$ cat src/rtl/onehot_pkg.sv
// Shared types and helpers for the one-hot decoder sequencer.
package onehot_pkg;

   localparam int IDX_W = 3;
   localparam int OUT_W = 1 << IDX_W;

   typedef enum logic {
      IDLE,
      DRIVE
   } state_t;

   function automatic logic [OUT_W-1:0] decode(input logic [IDX_W-1:0] idx);
      logic [OUT_W-1:0] oh;
      oh = '0;
      oh[idx] = 1'b1;
      return oh;
   endfunction

endpackage

$ cat src/rtl/onehot_idx_fifo.sv
// Small synchronous index FIFO; push ignored when full, pop ignored when empty.
module onehot_idx_fifo #(
   parameter int W     = 3,
   parameter int DEPTH = 4,
   localparam int AW   = $clog2(DEPTH),
   localparam int LW   = AW + 1
) (
   input  logic          clk,
   input  logic          rst,
   input  logic          push,
   input  logic          pop,
   input  logic [W-1:0]  wdata,
   output logic [W-1:0]  rdata,
   output logic          full,
   output logic          empty,
   output logic [LW-1:0] level
);

   logic [W-1:0]  mem [DEPTH];
   logic [AW-1:0] wr_ptr;
   logic [AW-1:0] rd_ptr;
   logic          do_push;
   logic          do_pop;

   assign full    = (level == LW'(DEPTH));
   assign empty   = (level == '0);
   assign do_push = push && !full;
   assign do_pop  = pop && !empty;
   assign rdata   = mem[rd_ptr];

   always_ff @(posedge clk) begin
      if (do_push) mem[wr_ptr] <= wdata;
   end

   // Pointers wrap naturally because DEPTH is a power of two.
   always_ff @(posedge clk or posedge rst) begin
      if (rst) begin
         wr_ptr <= '0;
         rd_ptr <= '0;
         level  <= '0;
      end else begin
         if (do_push) wr_ptr <= wr_ptr + 1'b1;
         if (do_pop)  rd_ptr <= rd_ptr + 1'b1;
         unique case ({do_push, do_pop})
            2'b10:   level <= level + 1'b1;
            2'b01:   level <= level - 1'b1;
            default: level <= level;
         endcase
      end
   end

endmodule

$ cat src/rtl/onehot_decoder_seq.sv
// Queued binary-to-one-hot driver with per-entry dwell time.
// Define ONEHOT_GAP_EN for one idle cycle between consecutive patterns.
module onehot_decoder_seq
   import onehot_pkg::*;
#(
   parameter int FIFO_DEPTH = 4,
   parameter int DWELL_W    = 8
) (
   input  logic                        clk,
   input  logic                        rst,
   input  logic                        in_valid,
   output logic                        in_ready,
   input  logic [IDX_W-1:0]            in_idx,
   input  logic [DWELL_W-1:0]          dwell,
   output logic [OUT_W-1:0]            onehot_out,
   output logic                        out_active,
   output logic                        busy,
   output logic [$clog2(FIFO_DEPTH):0] fifo_level
);

`ifdef ONEHOT_GAP_EN
   localparam bit GAP_EN = 1'b1;
`else
   localparam bit GAP_EN = 1'b0;
`endif

   state_t             state;
   state_t             state_nxt;
   logic [DWELL_W-1:0] cnt;
   logic [DWELL_W-1:0] cnt_nxt;
   logic [DWELL_W-1:0] load_cnt;
   logic [OUT_W-1:0]   out_nxt;
   logic [IDX_W-1:0]   head;
   logic               full;
   logic               empty;
   logic               pop;

   assign in_ready   = !full;
   assign out_active = |onehot_out;
   assign busy       = (state != IDLE) || !empty;
   assign load_cnt   = (dwell == '0) ? DWELL_W'(1) : dwell;

   onehot_idx_fifo #(
      .W     (IDX_W),
      .DEPTH (FIFO_DEPTH)
   ) u_fifo (
      .clk   (clk),
      .rst   (rst),
      .push  (in_valid),
      .pop   (pop),
      .wdata (in_idx),
      .rdata (head),
      .full  (full),
      .empty (empty),
      .level (fifo_level)
   );

   always_ff @(posedge clk or posedge rst) begin
      if (rst) begin
         state      <= IDLE;
         cnt        <= '0;
         onehot_out <= '0;
      end else begin
         state      <= state_nxt;
         cnt        <= cnt_nxt;
         onehot_out <= out_nxt;
      end
   end

   always_comb begin
      state_nxt = state;
      cnt_nxt   = cnt;
      out_nxt   = onehot_out;
      pop       = 1'b0;
      unique case (state)
         IDLE: begin
            if (!empty) begin
               pop       = 1'b1;
               out_nxt   = decode(head);
               cnt_nxt   = load_cnt;
               state_nxt = DRIVE;
            end
         end
         DRIVE: begin
            if (cnt > DWELL_W'(1)) begin
               cnt_nxt = cnt - 1'b1;
            end else if (!empty && !GAP_EN) begin
               // Reload on the expiring edge so patterns abut.
               pop     = 1'b1;
               out_nxt = decode(head);
               cnt_nxt = load_cnt;
            end else begin
               out_nxt   = '0;
               cnt_nxt   = '0;
               state_nxt = IDLE;
            end
         end
         default: state_nxt = IDLE;
      endcase
   end

endmodule

$ cat config.mk
export PLATFORM = ihp-sg13g2
export DESIGN_NAME = onehot_decoder_seq
export DESIGN_NICKNAME = d
export VERILOG_FILES = /design/src/rtl/onehot_pkg.sv /design/src/rtl/onehot_idx_fifo.sv /design/src/rtl/onehot_decoder_seq.sv
export SDC_FILE = /design/constraint.sdc
export NUM_CORES = 1
export LEC_CHECK = 0
export BUFFER_PORTS_ARGS = -buffer_cell sg13g2_buf_2
export CAP_MARGIN = 30
export CORE_MARGIN = 25
export CORE_UTILIZATION = 60
export CTS_BUF_LIST = sg13g2_buf_16
export DETAILED_ROUTE_END_ITERATION = 7
export GPL_ROUTABILITY_DRIVEN = 0
export GPL_TIMING_DRIVEN = 1
export PLACE_DENSITY = 0.85
export SLEW_MARGIN = 20
export SYNTH_ARGS = -nofsm -noshare
export SYNTH_HDL_FRONTEND = slang
export SYNTH_HIERARCHICAL = 1
export SYNTH_SLANG_ARGS = --single-unit
$ cat constraint.sdc
create_clock -name clk -period 4.2 [get_ports clk]
set_input_delay 1.26 -clock clk [delete_from_list [all_inputs] [get_ports clk]]
set_output_delay 1.26 -clock clk [all_outputs]
set_load 0.05 [all_outputs]
==> impl_results.html, run 1 <==
<table>
<tr><th>Metric</th><th>Value</th></tr>
<tr><th colspan="2">Status</th></tr>
<tr><td>Status</td><td>complete, no violations</td></tr>
<tr><th colspan="2">Drt</th></tr>
<tr><td>WL final</td><td>5960 um</td></tr>
<tr><td>Drc violations</td><td>0</td></tr>
<tr><td>Via count</td><td>1476</td></tr>
<tr><td>Wire per inst</td><td>25.1 um</td></tr>
<tr><td>Via density</td><td>6.20</td></tr>
<tr><td>Initial DRT Pass Iterations</td><td>4</td></tr>
<tr><td>Antenna-violating nets left</td><td>0</td></tr>
<tr><td>Number of DRC markers in iteration 0</td><td>128</td></tr>
<tr><th colspan="2">Timing</th></tr>
<tr><td>Slew @ Worst Pin</td><td>0.285 ns</td></tr>
<tr><td>Final setup violation count</td><td>0</td></tr>
<tr><td>Post-route minimum period</td><td>2.29 ns</td></tr>
<tr><td>Minimum hold slack</td><td>0.318 ns</td></tr>
<tr><td>Share of the clock period used by the worst path</td><td>54.5%</td></tr>
<tr><td>Total Negative Setup Slacks</td><td>0 ns</td></tr>
<tr><td>RSZ-0062 raised after global routing</td><td>false</td></tr>
<tr><td>Final count of pins violating max slew</td><td>0</td></tr>
<tr><td>FMAX</td><td>0.437 GHz</td></tr>
<tr><td>Final worst clock skew</td><td>0.00178 ns</td></tr>
<tr><td>Final hold violations</td><td>0</td></tr>
<tr><td>Pins over their fanout limit</td><td>0</td></tr>
<tr><td>Relative slew slack</td><td>88.6%</td></tr>
<tr><th colspan="2">Cells and area</th></tr>
<tr><td>Final nets</td><td>250</td></tr>
<tr><td>Signed area change from the synthesized netlist to the final layout</td><td>20.6%</td></tr>
<tr><td>Fill cell total of the finished layout</td><td>212</td></tr>
<tr><td>Sequential cell area in the final layout</td><td>0.00176 mm^2</td></tr>
<tr><td>Non-filler instance count after layout</td><td>238</td></tr>
<tr><td>Multi-input combinational cell area</td><td>0.00161 mm^2</td></tr>
<tr><td>Share of cells above drive strength 1</td><td>21.0%</td></tr>
<tr><td>Utilization of the core after routing</td><td>78.2%</td></tr>
<tr><td>Diodes inserted</td><td>0</td></tr>
<tr><th colspan="2">Clocking</th></tr>
<tr><td>CTS tree</td><td>built</td></tr>
<tr><td>Number of clock buffers inserted by TritonCTS</td><td>9</td></tr>
<tr><td>Cts-stage hold buffer count</td><td>0</td></tr>
<tr><td>Clock H-tree levels</td><td>3</td></tr>
<tr><td>Clk sink count</td><td>36</td></tr>
<tr><td>Master cell of the clock root buffer</td><td>sg13g2_buf_16</td></tr>
<tr><td>Maximum clock insertion buffer count</td><td>2</td></tr>
<tr><td>Register clock-pin slew on the reported worst setup and hold paths</td><td>0.02 ns</td></tr>
<tr><td>Gates resized, CTS repair</td><td>0</td></tr>
<tr><td>Setup repair bufs after CTS</td><td>0</td></tr>
<tr><td>Clock latency on the worst-skew pair</td><td>0.16 ns</td></tr>
<tr><th colspan="2">Synth</th></tr>
<tr><td>Synthesized area</td><td>0.00353 mm^2</td></tr>
<tr><td>Portion of the post-synthesis area used by sequential elements</td><td>49.9%</td></tr>
<tr><td>Per-instance average area after synthesis</td><td>19.2 um^2</td></tr>
<tr><td>Library cells used by synthesis</td><td>37</td></tr>
<tr><td>Number of synthesized register bits</td><td>36</td></tr>
<tr><td>Count of warnings emitted by yosys</td><td>4</td></tr>
<tr><td>Gate Count Post-Synth</td><td>184</td></tr>
<tr><td>Area fraction of the dominant cell type after synthesis</td><td>49.9%</td></tr>
<tr><td>Cell types occupying the most area after synthesis</td><td>sg13g2_dfrbpq_1, sg13g2_mux2_1, sg13g2_mux4_1</td></tr>
<tr><td>Leading area contributor after synthesis</td><td>sg13g2_dfrbpq_1</td></tr>
<tr><td>Most used standard cells in the synthesized netlist</td><td>sg13g2_dfrbpq_1, sg13g2_mux2_1, sg13g2_nor2_1</td></tr>
<tr><td>Main flop type after synthesis</td><td>sg13g2_dfrbpq_1</td></tr>
<tr><td>Most repeated cell in the gate-level netlist after synthesis</td><td>sg13g2_dfrbpq_1</td></tr>
<tr><th colspan="2">Floorplanning</th></tr>
<tr><td>Std-Cell Core Area</td><td>0.00545 mm^2</td></tr>
<tr><td>Initial Util</td><td>64.9%</td></tr>
<tr><td>Die Width</td><td>127 um</td></tr>
<tr><td>Top Ports</td><td>28</td></tr>
<tr><td>Standard-cell rows</td><td>19</td></tr>
<tr><td>Vertical die dimension</td><td>127 um</td></tr>
<tr><td>Die footprint</td><td>0.0161 mm^2</td></tr>
<tr><td>Number of well taps</td><td>0</td></tr>
<tr><th colspan="2">Global route</th></tr>
<tr><td>Overall routing resource usage</td><td>5.46%</td></tr>
<tr><td>Initial antenna violation count</td><td>0</td></tr>
<tr><td>Total gr overflow</td><td>0</td></tr>
<tr><td>First-pass GRT wire length</td><td>9750 um</td></tr>
<tr><td>Maximum number of pins on one net before global-route repair</td><td>9</td></tr>
<tr><td>Number of global-route vias before repair</td><td>1570</td></tr>
<tr><th colspan="2">Pwr</th></tr>
<tr><td>Pwr/cell area</td><td>406 mW/mm^2</td></tr>
<tr><td>Cell internal power dissipation</td><td>1.24 mW</td></tr>
<tr><td>Part of the total power dissipated in the clock network</td><td>24.7%</td></tr>
<tr><td>Net Switching</td><td>0.491 mW</td></tr>
<tr><td>Leak pwr</td><td>109 nW</td></tr>
<tr><td>Sw frac</td><td>28.3%</td></tr>
<tr><td>Reg power frac</td><td>44.8%</td></tr>
<tr><td>Comb power frac</td><td>30.5%</td></tr>
<tr><td>Worst vdd ir</td><td>2.46 mV</td></tr>
<tr><th colspan="2">Worst setup path</th></tr>
<tr><td>Startpoint Class</td><td>register</td></tr>
<tr><td>Maximum single-stage delay on the critical path</td><td>0.25 ns</td></tr>
<tr><td>Arr. time, crit path</td><td>1.03 ns</td></tr>
<tr><td>Cell class contributing the biggest share of worst-path delay</td><td>simple AND/OR/NAND/NOR gates</td></tr>
<tr><td>Sum of buffers and inverters on the critical path</td><td>1</td></tr>
<tr><td>CP endpoint kind</td><td>primary output</td></tr>
<tr><td>Chain of cells forming the critical path</td><td>nor3_1 &gt; nand2b_1 &gt; buf_2</td></tr>
<tr><td>Crit path required time</td><td>2.94 ns</td></tr>
<tr><td>Worst Path Max Fanout</td><td>7</td></tr>
<tr><td>Slowest CP cell</td><td>sg13g2_nor3_1</td></tr>
<tr><td>Critical Setup Path Class</td><td>reg -&gt; out</td></tr>
<tr><th colspan="2">Job</th></tr>
<tr><td>Number of max-capacitance violations reported</td><td>0</td></tr>
<tr><th colspan="2">Hold path</th></tr>
<tr><td>Type of the most critical hold path</td><td>reg -&gt; reg</td></tr>
<tr><th colspan="2">Placement</th></tr>
<tr><td>Placed cell count</td><td>225</td></tr>
<tr><td>HPWL reported at the end of detailed placement</td><td>4600 um</td></tr>
<tr><td>Count of buffers inserted at the top-level ports</td><td>27</td></tr>
</table>
## through the flow
step	worst slack, ns	area [um^2]	total power, mW
after floorplan	1.80	3610	1.18
after global placement	2.16	3830	1.28
after detailed placement	2.11	3830	1.31
after CTS	1.93	4260	1.74
after global routing	1.80	4260	1.82
final	1.91	4260	1.73
## worst reg2reg max path, delay by kind of cell (launching register included)
family | cells | stage delay (ns)
buffers and inverters | 2 | 0.24
flip-flops | 1 | 0.20
AND/OR/NAND/NOR | 5 | 0.69
AO/OA/AOI/OAI | 2 | 0.32
## routing by layer
layer	GRT usage [%]	vias to the layer above	share of wire, %	wire (um)
Metal1	-	775	-	-
Metal2	15.1	672	57	3410
Metal3	7.63	26	40	2370
Metal4	0.0292	3	2.8	168
Metal5	0	-	0.20	12
## final cells by class
cell class / count / share of cell area, %
sequential: 36 / 41.4
clock buffer: 9 / 9.58
timing repair buffer: 36 / 7.28
clock inverter: 4 / 0.511
inverter: 10 / 1.32
tie: 12 / 2.04
multi-input combinational: 131 / 37.9
## cells by family (layout without fill, tap and decap cells)
kind of cell           Yosys count  after routing  share of synthesized area (%)
AND/OR/NAND/NOR                 75             75                           20.8
flip-flops                      36             36                           49.9
multiplexers                    27             27                           15.6
AO/OA/AOI/OAI                   23             23                           6.83
buffers and inverters           16             59                           4.16
XOR/XNOR                         6              6                           2.47
other                            1             12                          0.205
## final timing paths
check,end,start,slack (ns),cells past startpoint
setup / recovery,busy,u_fifo/level[2],1.91,3
hold reg to reg,u_fifo/mem[0][0],u_fifo/mem[0][0],0.32,1
min in group asynchronous,cnt[6],rst,1.35,2
setup reg to reg,u_fifo/level[1],cnt[2],2.62,9
max in group asynchronous,cnt[0],rst,2.54,3
hold / removal,u_fifo/mem[0][0],u_fifo/mem[0][0],0.32,1
## state kept, by name, summed over array words and instances (netlist names)
name,cells
onehot_out,8
state,1
u_fifo/wr_ptr,2
u_fifo/level,3
cnt,8
u_fifo/mem,12
u_fifo/rd_ptr,2
## layout by cell type, fill, tap and decap left out, types with 3 or more instances in the layout
cell | Yosys | layout
sg13g2_nor2b_1 | 9 | 9
sg13g2_a21oi_1 | 5 | 5
sg13g2_nor3_2 | 3 | 3
sg13g2_mux2_1 | 23 | 23
sg13g2_mux4_1 | 3 | 3
sg13g2_buf_16 | 0 | 9
sg13g2_nor3_1 | 10 | 10
sg13g2_dfrbpq_1 | 36 | 36
sg13g2_o21ai_1 | 10 | 10
sg13g2_a21o_1 | 4 | 4
sg13g2_inv_1 | 9 | 13
sg13g2_nand2b_1 | 7 | 7
sg13g2_nor2_1 | 14 | 14
sg13g2_buf_1 | 2 | 9
sg13g2_buf_2 | 0 | 27
sg13g2_xnor2_1 | 4 | 4
sg13g2_nor4_1 | 4 | 4
sg13g2_tiehi | 1 | 12
sg13g2_nand3_1 | 3 | 3
sg13g2_nand2_1 | 10 | 10
## power groups by stage
stage / registers, mW / clock network, mW / logic (mW)
global placement: 0.769 / 0 / 0.510
finish: 0.776 / 0.428 / 0.527
detailed placement: 0.778 / 0 / 0.527
floorplan: 0.817 / 0 / 0.363
CTS: 0.777 / 0.433 / 0.532
global route: 0.793 / 0.449 / 0.573
(Power assumes the default switching activity.)
==> inputs of run 2 (changes only) <==
- CORE_UTILIZATION: 60 -> 57
- PLACE_DENSITY: 0.85 -> 0.81
- clock period: 4.2 -> 2.2 ns (I/O delays scaled with it)
==> run 2 against run 1 <==
Compared with the run above:
- routed wire length is 2.9% lower
- power up 91%
- hold slack worse by 0.0019 ns
- flip-flop and latch count unchanged
- clock-buffer cell count is the same
- clock skew up 0.0041 ns
- non-clock buffer count stayed put
- cell count did not move
- final area did not move
- die area increased by 3.2%
- sequential power rose by 91%
- global-route usage fell by 0.33 points
- largest power group unchanged
==> impl_results.html, run 2 (synthesis gave the netlist of run 1 again) <==
<table>
<tr><th>Metric</th><th>Value</th></tr>
<tr><th colspan="2">Timing</th></tr>
<tr><td>FMAX</td><td>0.586 GHz</td></tr>
<tr><td>Share of the clock period used by the worst path</td><td>77.5%</td></tr>
<tr><td>Final setup violation count</td><td>0 (unchanged)</td></tr>
<tr><td>Slew @ Worst Pin</td><td>0.277 ns (was 0.285 ns)</td></tr>
<tr><td>Relative slew slack</td><td>89.0% (was 88.6%)</td></tr>
<tr><td>RSZ-0062 raised after global routing</td><td>false (unchanged)</td></tr>
<tr><td>Total Negative Setup Slacks</td><td>0 ns (unchanged)</td></tr>
<tr><td>Final count of pins violating max slew</td><td>0 (unchanged)</td></tr>
<tr><td>Final worst clock skew</td><td>0.00586 ns (was 0.00178 ns)</td></tr>
<tr><td>Post-route minimum period</td><td>1.71 ns</td></tr>
<tr><td>Pins over their fanout limit</td><td>0 (unchanged)</td></tr>
<tr><td>Final hold violations</td><td>0 (unchanged)</td></tr>
<tr><th colspan="2">Floorplanning</th></tr>
<tr><td>Std-Cell Core Area</td><td>0.00591 mm^2 (was 0.00545 mm^2)</td></tr>
<tr><td>Die footprint</td><td>0.0166 mm^2 (was 0.0161 mm^2)</td></tr>
<tr><td>Vertical die dimension</td><td>129 um (was 127 um)</td></tr>
<tr><td>Standard-cell rows</td><td>20 (was 19)</td></tr>
<tr><td>Top Ports</td><td>28 (unchanged)</td></tr>
<tr><td>Initial Util</td><td>59.7% (was 64.9%)</td></tr>
<tr><td>Number of well taps</td><td>0 (unchanged)</td></tr>
<tr><td>Die Width</td><td>129 um (was 127 um)</td></tr>
<tr><th colspan="2">Worst setup path</th></tr>
<tr><td>Chain of cells forming the critical path</td><td>nor3_1 &gt; buf_1 &gt; nand2b_1 &gt; buf_2 (was nor3_1 &gt; nand2b_1 &gt; buf_2)</td></tr>
<tr><td>Worst Path Max Fanout</td><td>8 (was 7)</td></tr>
<tr><td>CP endpoint kind</td><td>primary output (unchanged)</td></tr>
<tr><td>Critical Setup Path Class</td><td>reg -&gt; out (unchanged)</td></tr>
<tr><td>Startpoint Class</td><td>register (unchanged)</td></tr>
<tr><td>Maximum single-stage delay on the critical path</td><td>0.23 ns (was 0.25 ns)</td></tr>
<tr><td>Cell class contributing the biggest share of worst-path delay</td><td>buffers and inverters (was simple AND/OR/NAND/NOR gates)</td></tr>
<tr><td>Crit path required time</td><td>1.54 ns (was 2.94 ns)</td></tr>
<tr><td>Slowest CP cell</td><td>sg13g2_dfrbpq_1 (was sg13g2_nor3_1)</td></tr>
<tr><td>Arr. time, crit path</td><td>1.05 ns (was 1.03 ns)</td></tr>
<tr><td>Sum of buffers and inverters on the critical path</td><td>2 (was 1)</td></tr>
<tr><th colspan="2">Clocking</th></tr>
<tr><td>Maximum clock insertion buffer count</td><td>2 (unchanged)</td></tr>
<tr><td>Setup repair bufs after CTS</td><td>0 (unchanged)</td></tr>
<tr><td>Cts-stage hold buffer count</td><td>0 (unchanged)</td></tr>
<tr><td>Gates resized, CTS repair</td><td>0 (unchanged)</td></tr>
<tr><td>Clock latency on the worst-skew pair</td><td>0.16 ns (about the same)</td></tr>
<tr><td>Clk sink count</td><td>36 (unchanged)</td></tr>
<tr><td>CTS tree</td><td>built (unchanged)</td></tr>
<tr><td>Number of clock buffers inserted by TritonCTS</td><td>9 (unchanged)</td></tr>
<tr><td>Register clock-pin slew on the reported worst setup and hold paths</td><td>0.02 ns (about the same)</td></tr>
<tr><td>Clock H-tree levels</td><td>3 (unchanged)</td></tr>
<tr><td>Master cell of the clock root buffer</td><td>sg13g2_buf_16 (unchanged)</td></tr>
<tr><th colspan="2">Cells and area</th></tr>
<tr><td>Max reg flops</td><td>12 (unchanged)</td></tr>
<tr><td>Most common cell after layout, fill and taps aside</td><td>sg13g2_dfrbpq_1 (unchanged)</td></tr>
<tr><td>Non-filler instance count after layout</td><td>238 (unchanged)</td></tr>
<tr><td>Share of cells above drive strength 1</td><td>21.0% (unchanged)</td></tr>
<tr><td>Diodes inserted</td><td>0 (unchanged)</td></tr>
<tr><td>Signed area change from the synthesized netlist to the final layout</td><td>20.6% (unchanged)</td></tr>
<tr><td>Final nets</td><td>250 (unchanged)</td></tr>
<tr><td>Largest reg by FF count</td><td>u_fifo/mem (unchanged)</td></tr>
<tr><td>Regs by FF count</td><td>u_fifo/mem: 12 flops, cnt: 8 flops, onehot_out: 8 flops (unchanged)</td></tr>
<tr><td>Most frequent cells in the layout</td><td>sg13g2_dfrbpq_1, sg13g2_buf_2, sg13g2_mux2_1 (unchanged)</td></tr>
<tr><th colspan="2">Drt</th></tr>
<tr><td>Drc violations</td><td>0 (unchanged)</td></tr>
<tr><td>Routed wire length on Metal3</td><td>2410 um (was 2370 um)</td></tr>
<tr><td>Via density</td><td>6.07 (was 6.20)</td></tr>
<tr><td>Antenna-violating nets left</td><td>0 (unchanged)</td></tr>
<tr><td>Metal4 Routed Length</td><td>159 um (was 168 um)</td></tr>
<tr><td>Top Metal Used</td><td>Metal4 (was Metal5)</td></tr>
<tr><td>Via count</td><td>1445 (was 1476)</td></tr>
<tr><td>Number of DRC markers in iteration 0</td><td>88 (was 128)</td></tr>
<tr><td>Initial DRT Pass Iterations</td><td>4 (unchanged)</td></tr>
<tr><td>Wire per inst</td><td>24.3 um (was 25.1 um)</td></tr>
<tr><td>WL final</td><td>5790 um (was 5960 um)</td></tr>
<tr><td>Wire length on Metal2</td><td>3220 um (was 3410 um)</td></tr>
<tr><th colspan="2">Global route</th></tr>
<tr><td>Number of global-route vias before repair</td><td>1466 (was 1570)</td></tr>
<tr><td>Maximum number of pins on one net before global-route repair</td><td>9 (unchanged)</td></tr>
<tr><td>First-pass GRT wire length</td><td>9280 um (was 9750 um)</td></tr>
<tr><td>Overall routing resource usage</td><td>5.13% (was 5.46%)</td></tr>
<tr><td>Total gr overflow</td><td>0 (unchanged)</td></tr>
<tr><td>Initial antenna violation count</td><td>0 (unchanged)</td></tr>
<tr><th colspan="2">Pwr</th></tr>
<tr><td>Pwr/cell area</td><td>774 mW/mm^2 (was 406 mW/mm^2)</td></tr>
<tr><td>Worst vdd ir</td><td>4.72 mV (was 2.46 mV)</td></tr>
<tr><td>Leak pwr</td><td>136 nW (was 109 nW)</td></tr>
<tr><th colspan="2">Job</th></tr>
<tr><td>Number of max-capacitance violations reported</td><td>0 (unchanged)</td></tr>
<tr><th colspan="2">Placement</th></tr>
<tr><td>HPWL reported at the end of detailed placement</td><td>4590 um (was 4600 um)</td></tr>
<tr><td>Placed cell count</td><td>225 (unchanged)</td></tr>
<tr><td>Count of buffers inserted at the top-level ports</td><td>27 (unchanged)</td></tr>
<tr><th colspan="2">Status</th></tr>
<tr><td>Status</td><td>complete, no violations (unchanged)</td></tr>
<tr><th colspan="2">Hold path</th></tr>
<tr><td>Type of the most critical hold path</td><td>reg -&gt; reg (unchanged)</td></tr>
</table>
-- run 2: cell counts in the layout (fill, tap and decap cells not counted) --
No cell type changed its count.
-- run 2: metal layers --
layer   up-vias  GRT usage [%]
Metal5        -              0
Metal4        0              0
Metal3       26           7.42
Metal2      646           13.9
Metal1      773              -
-- run 2: cell type report --
class,count,area [um^2]
clock inverters,4,21.8
inverters,10,56.2
fillers,253,1650
multi-input cells,131,1610
tie cells,12,87.1
clock buffers,9,408
repair buffers,36,310
flip-flops and latches,36,1760
-- run 2: worst paths after layout --
kind / startpoint / to / slack (ns) / cells after the start
max in group asynchronous: rst / onehot_out[5] / 1.07 / 3
min reg2reg: u_fifo/mem[0][1] / u_fifo/mem[0][1] / 0.32 / 1
min: u_fifo/mem[0][1] / u_fifo/mem[0][1] / 0.32 / 1
min in group asynchronous: rst / cnt[6] / 0.86 / 2
max: u_fifo/level[2] / busy / 0.49 / 4
max reg2reg: cnt[2] / u_fifo/level[1] / 0.61 / 9
-- run 2: report_power, final --
| part | internal [mW] | switching [mW] | total, mW |
|---|---|---|---|
| clock network | 0.598 | 0.226 | 0.825 |
| registers | 1.31 | 0.173 | 1.48 |
| logic | 0.464 | 0.531 | 0.995 |
| total | 2.37 | 0.931 | 3.30 |
-- run 2: per-stage QoR --
step / setup WS (ns) / hold slack, ns / instance area, um^2 / utilization [%] / total power, mW
2_1_floorplan: 0.402 / 0.286 / 3610 / - / 2.25
3_3_place_gp: 0.720 / 0.309 / 3830 / 64.8 / 2.45
3_5_place_dp: 0.650 / 0.312 / 3830 / 64.8 / 2.49
4_1_cts: 0.495 / 0.319 / 4260 / 72.1 / 3.32
5_1_grt: 0.384 / 0.327 / 4260 / 72.1 / 3.46
6_report: 0.495 / 0.316 / 4260 / 72.1 / 3.30
-- run 2: worst register-to-register path: stages, from the launching register on --
cell	delay, ns
sg13g2_dfrbpq_1	0.20
sg13g2_or4_2	0.31
sg13g2_o21ai_1	0.23
sg13g2_nand2b_2	0.11
sg13g2_inv_1	0.09
sg13g2_buf_1	0.15
sg13g2_nor2b_1	0.07
sg13g2_and2_1	0.10
sg13g2_o21ai_1	0.10
sg13g2_nor2b_1	0.10
==> inputs of run 3 (changes only) <==
- CORE_UTILIZATION: 57 -> 52
- PLACE_DENSITY: 0.81 -> 0.78
- clock period: 2.2 -> 1.4 ns (I/O delays scaled with it)
==> run 3 against run 2 <==
Compared with the run above:
- non-clock buffer count rose by 9
- core utilization shrank 4.7 points
- final area is 2.3% higher
- critical endpoint is now u_fifo/level[1]
- global-route usage down 0.23 points
- largest power group unchanged
- worst setup slack worse by 0.39 ns
==> impl_results.html, run 3 (synthesis gave the netlist of run 1 again) <==
<table>
<tr><th>Metric</th><th>Value</th></tr>
<tr><th colspan="2">Status</th></tr>
<tr><td>Status</td><td>complete, no violations (unchanged)</td></tr>
<tr><th colspan="2">Timing</th></tr>
<tr><td>Final worst clock skew</td><td>0.00457 ns (was 0.00586 ns)</td></tr>
<tr><td>Final hold violations</td><td>0 (unchanged)</td></tr>
<tr><td>FMAX</td><td>0.772 GHz</td></tr>
<tr><td>Post-route minimum period</td><td>1.30 ns</td></tr>
<tr><td>Share of the clock period used by the worst path</td><td>92.6%</td></tr>
<tr><td>Relative slew slack</td><td>90.3% (was 89.0%)</td></tr>
<tr><td>Pins over their fanout limit</td><td>0 (unchanged)</td></tr>
<tr><td>Final count of pins violating max slew</td><td>0 (unchanged)</td></tr>
<tr><td>RSZ-0062 raised after global routing</td><td>false (unchanged)</td></tr>
<tr><td>Final setup violation count</td><td>0 (unchanged)</td></tr>
<tr><td>Slew @ Worst Pin</td><td>0.242 ns (was 0.277 ns)</td></tr>
<tr><td>Total Negative Setup Slacks</td><td>0 ns (unchanged)</td></tr>
<tr><th colspan="2">Drt</th></tr>
<tr><td>Number of DRC markers in iteration 0</td><td>128 (was 88)</td></tr>
<tr><td>WL final</td><td>5930 um (was 5790 um)</td></tr>
<tr><td>Wire length on Metal2</td><td>3450 um (was 3220 um)</td></tr>
<tr><td>Via density</td><td>5.93 (was 6.07)</td></tr>
<tr><td>Initial DRT Pass Iterations</td><td>4 (unchanged)</td></tr>
<tr><td>Routed wire length on Metal3</td><td>2390 um (was 2410 um)</td></tr>
<tr><td>Wire per inst</td><td>23.7 um (was 24.3 um)</td></tr>
<tr><td>Drc violations</td><td>0 (unchanged)</td></tr>
<tr><td>Metal4 Routed Length</td><td>87 um (was 159 um)</td></tr>
<tr><td>Antenna-violating nets left</td><td>0 (unchanged)</td></tr>
<tr><td>Via count</td><td>1482 (was 1445)</td></tr>
<tr><th colspan="2">Clocking</th></tr>
<tr><td>Maximum clock insertion buffer count</td><td>2 (unchanged)</td></tr>
<tr><td>Number of clock buffers inserted by TritonCTS</td><td>9 (unchanged)</td></tr>
<tr><td>CTS tree</td><td>built (unchanged)</td></tr>
<tr><td>Clk sink count</td><td>36 (unchanged)</td></tr>
<tr><td>Clock latency on the worst-skew pair</td><td>0.16 ns (about the same)</td></tr>
<tr><td>Master cell of the clock root buffer</td><td>sg13g2_buf_16 (unchanged)</td></tr>
<tr><td>Register clock-pin slew on the reported worst setup and hold paths</td><td>0.02 ns (about the same)</td></tr>
<tr><td>Cts-stage hold buffer count</td><td>0 (unchanged)</td></tr>
<tr><td>Clock H-tree levels</td><td>3 (unchanged)</td></tr>
<tr><th colspan="2">Global route</th></tr>
<tr><td>First-pass GRT wire length</td><td>9510 um (was 9280 um)</td></tr>
<tr><td>Number of global-route vias before repair</td><td>1566 (was 1466)</td></tr>
<tr><td>Initial antenna violation count</td><td>0 (unchanged)</td></tr>
<tr><td>Maximum number of pins on one net before global-route repair</td><td>9 (unchanged)</td></tr>
<tr><td>Overall routing resource usage</td><td>4.90% (was 5.13%)</td></tr>
<tr><td>Total gr overflow</td><td>0 (unchanged)</td></tr>
<tr><th colspan="2">Floorplanning</th></tr>
<tr><td>Initial Util</td><td>54.5% (was 59.7%)</td></tr>
<tr><td>Std-Cell Core Area</td><td>0.00648 mm^2 (was 0.00591 mm^2)</td></tr>
<tr><td>Standard-cell rows</td><td>21 (was 20)</td></tr>
<tr><td>Number of well taps</td><td>0 (unchanged)</td></tr>
<tr><td>Die footprint</td><td>0.0175 mm^2 (was 0.0166 mm^2)</td></tr>
<tr><td>Top Ports</td><td>28 (unchanged)</td></tr>
<tr><td>Vertical die dimension</td><td>132 um (was 129 um)</td></tr>
<tr><td>Die Width</td><td>132 um (was 129 um)</td></tr>
<tr><th colspan="2">Pwr</th></tr>
<tr><td>Part of the total power dissipated in the clock network</td><td>24.9% (was 25.0%)</td></tr>
<tr><td>Cell internal power dissipation</td><td>3.76 mW (was 2.37 mW)</td></tr>
<tr><td>Net Switching</td><td>1.48 mW (was 0.931 mW)</td></tr>
<tr><td>Leak pwr</td><td>164 nW (was 136 nW)</td></tr>
<tr><td>Reg power frac</td><td>44.2% (was 44.8%)</td></tr>
<tr><td>Pwr/cell area</td><td>1200 mW/mm^2 (was 774 mW/mm^2)</td></tr>
<tr><td>Comb power frac</td><td>31.0% (was 30.2%)</td></tr>
<tr><td>Sw frac</td><td>28.2% (about the same)</td></tr>
<tr><td>Worst vdd ir</td><td>5.72 mV (was 4.72 mV)</td></tr>
<tr><th colspan="2">Cells and area</th></tr>
<tr><td>Multi-input combinational cell area</td><td>0.00162 mm^2 (was 0.00161 mm^2)</td></tr>
<tr><td>Diodes inserted</td><td>0 (unchanged)</td></tr>
<tr><td>Signed area change from the synthesized netlist to the final layout</td><td>23.4% (was 20.6%)</td></tr>
<tr><td>Share of cells above drive strength 1</td><td>22.4% (was 21.0%)</td></tr>
<tr><td>Regs by FF count</td><td>u_fifo/mem: 12 flops, cnt: 8 flops, onehot_out: 8 flops (unchanged)</td></tr>
<tr><td>Most frequent cells in the layout</td><td>sg13g2_dfrbpq_1, sg13g2_buf_2, sg13g2_mux2_1 (unchanged)</td></tr>
<tr><td>Final nets</td><td>259 (was 250)</td></tr>
<tr><td>Fill cell total of the finished layout</td><td>306 (was 253)</td></tr>
<tr><td>Most common cell after layout, fill and taps aside</td><td>sg13g2_dfrbpq_1 (unchanged)</td></tr>
<tr><td>Max reg flops</td><td>12 (unchanged)</td></tr>
<tr><td>Sequential cell area in the final layout</td><td>0.00177 mm^2 (was 0.00176 mm^2)</td></tr>
<tr><td>Largest reg by FF count</td><td>u_fifo/mem (unchanged)</td></tr>
<tr><td>Non-filler instance count after layout</td><td>250 (was 238)</td></tr>
<tr><th colspan="2">Worst setup path</th></tr>
<tr><td>CP endpoint kind</td><td>register (was primary output)</td></tr>
<tr><td>Cell class contributing the biggest share of worst-path delay</td><td>simple AND/OR/NAND/NOR gates (was buffers and inverters)</td></tr>
<tr><td>Maximum single-stage delay on the critical path</td><td>0.26 ns (was 0.23 ns)</td></tr>
<tr><td>Sum of buffers and inverters on the critical path</td><td>1 (was 2)</td></tr>
<tr><td>Startpoint Class</td><td>register (unchanged)</td></tr>
<tr><td>Critical Setup Path Class</td><td>reg -&gt; reg (was reg -&gt; out)</td></tr>
<tr><td>Setup slack on the worst flop-to-flop path</td><td>0.10 ns (was 0.61 ns)</td></tr>
<tr><td>Arr. time, crit path</td><td>1.34 ns (was 1.05 ns)</td></tr>
<tr><td>R2r endpoint</td><td>u_fifo/level[1] (unchanged)</td></tr>
<tr><td>Chain of cells forming the critical path</td><td>or4_2 &gt; o21ai_1 &gt; nand2b_2 &gt; inv_2 &gt; nor2b_1 &gt; and2_1 &gt; o21ai_1 &gt; nor2b_1 (was nor3_1 &gt; buf_1 &gt; nand2b_1 &gt; buf_2)</td></tr>
<tr><td>Crit path required time</td><td>1.44 ns (was 1.54 ns)</td></tr>
<tr><td>Slowest CP cell</td><td>sg13g2_or4_2 (was sg13g2_dfrbpq_1)</td></tr>
<tr><td>Startpoint of the lowest-slack register-to-register path</td><td>cnt[2] (unchanged)</td></tr>
<tr><td>Worst Path Max Fanout</td><td>7 (was 8)</td></tr>
<tr><td>Worst reg2reg path depth</td><td>8 (was 9)</td></tr>
<tr><th colspan="2">Hold path</th></tr>
<tr><td>Worst min-delay path startpoint</td><td>u_fifo/mem[2][0] (was u_fifo/mem[0][1])</td></tr>
<tr><td>Hold EP</td><td>u_fifo/mem[2][0] (was u_fifo/mem[0][1])</td></tr>
<tr><td>Type of the most critical hold path</td><td>reg -&gt; reg (unchanged)</td></tr>
<tr><td>Worst Hold Depth</td><td>1 (unchanged)</td></tr>
<tr><th colspan="2">Placement</th></tr>
<tr><td>Count of buffers inserted at the top-level ports</td><td>27 (unchanged)</td></tr>
<tr><td>HPWL reported at the end of detailed placement</td><td>4440 um (was 4590 um)</td></tr>
<tr><td>Placed cell count</td><td>229 (was 225)</td></tr>
<tr><th colspan="2">Job</th></tr>
<tr><td>Number of max-capacitance violations reported</td><td>0 (unchanged)</td></tr>
</table>
run 3: how the worst max path moves through the flow:
stage                           end  depth (start not counted)  slack (ns)             from
floorplan                      busy                          3        0.01  u_fifo/level[0]
global placement             cnt[3]                          6        0.14           cnt[2]
detailed placement  u_fifo/level[1]                          8        0.07           cnt[2]
CTS                 u_fifo/level[1]                          8        0.05           cnt[2]
global route        u_fifo/level[0]                          8       0.007           cnt[2]
finish              u_fifo/level[1]                          8        0.10           cnt[2]
run 3: repair_timing:
action	in CTS	in global routing
pin swaps	0	2
resized for setup	0	2
setup buffers	1	4
setup endpoints to repair	1	6
run 3: metrics by stage:
stage	setup WS (ns)	power, mW	util, %	instance area, um^2	hold slack, ns
3_5_place_dp	0.0672	3.93	59.8	3870	0.311
5_1_grt	0.00725	5.50	67.3	4360	0.323
6_report	0.104	5.24	67.3	4360	0.314
2_1_floorplan	0.0108	3.55	-	3620	0.286
3_3_place_gp	0.137	3.88	59.8	3870	0.308
4_1_cts	0.0527	5.25	66.8	4330	0.317
run 3: power groups by stage:
stage	Sequential [mW]	Combinational (mW)	Clock [mW]
final	2.31	1.62	1.30
after global routing	2.37	1.76	1.37
after CTS	2.32	1.61	1.32
after detailed placement	2.33	1.60	0
after global placement	2.31	1.57	0
after floorplan	2.46	1.09	0
run 3: layer usage:
| layer | GRT usage [%] | part of all wire, % |
|---|---|---|
| Metal5 | 0 | 0 |
| Metal4 | 0 | 1.5 |
| Metal3 | 6.97 | 40 |
| Metal2 | 13.4 | 58 |
run 3: final cells by class:
type | count | share of cell area (%)
Clock buffer | 9 | 9.36
Clock inverter | 7 | 0.874
Inverter | 10 | 1.33
Multi-Input combinational cell | 131 | 37.2
Sequential cell | 36 | 40.5
Tie cell | 12 | 2.00
Timing Repair Buffer | 45 | 8.70
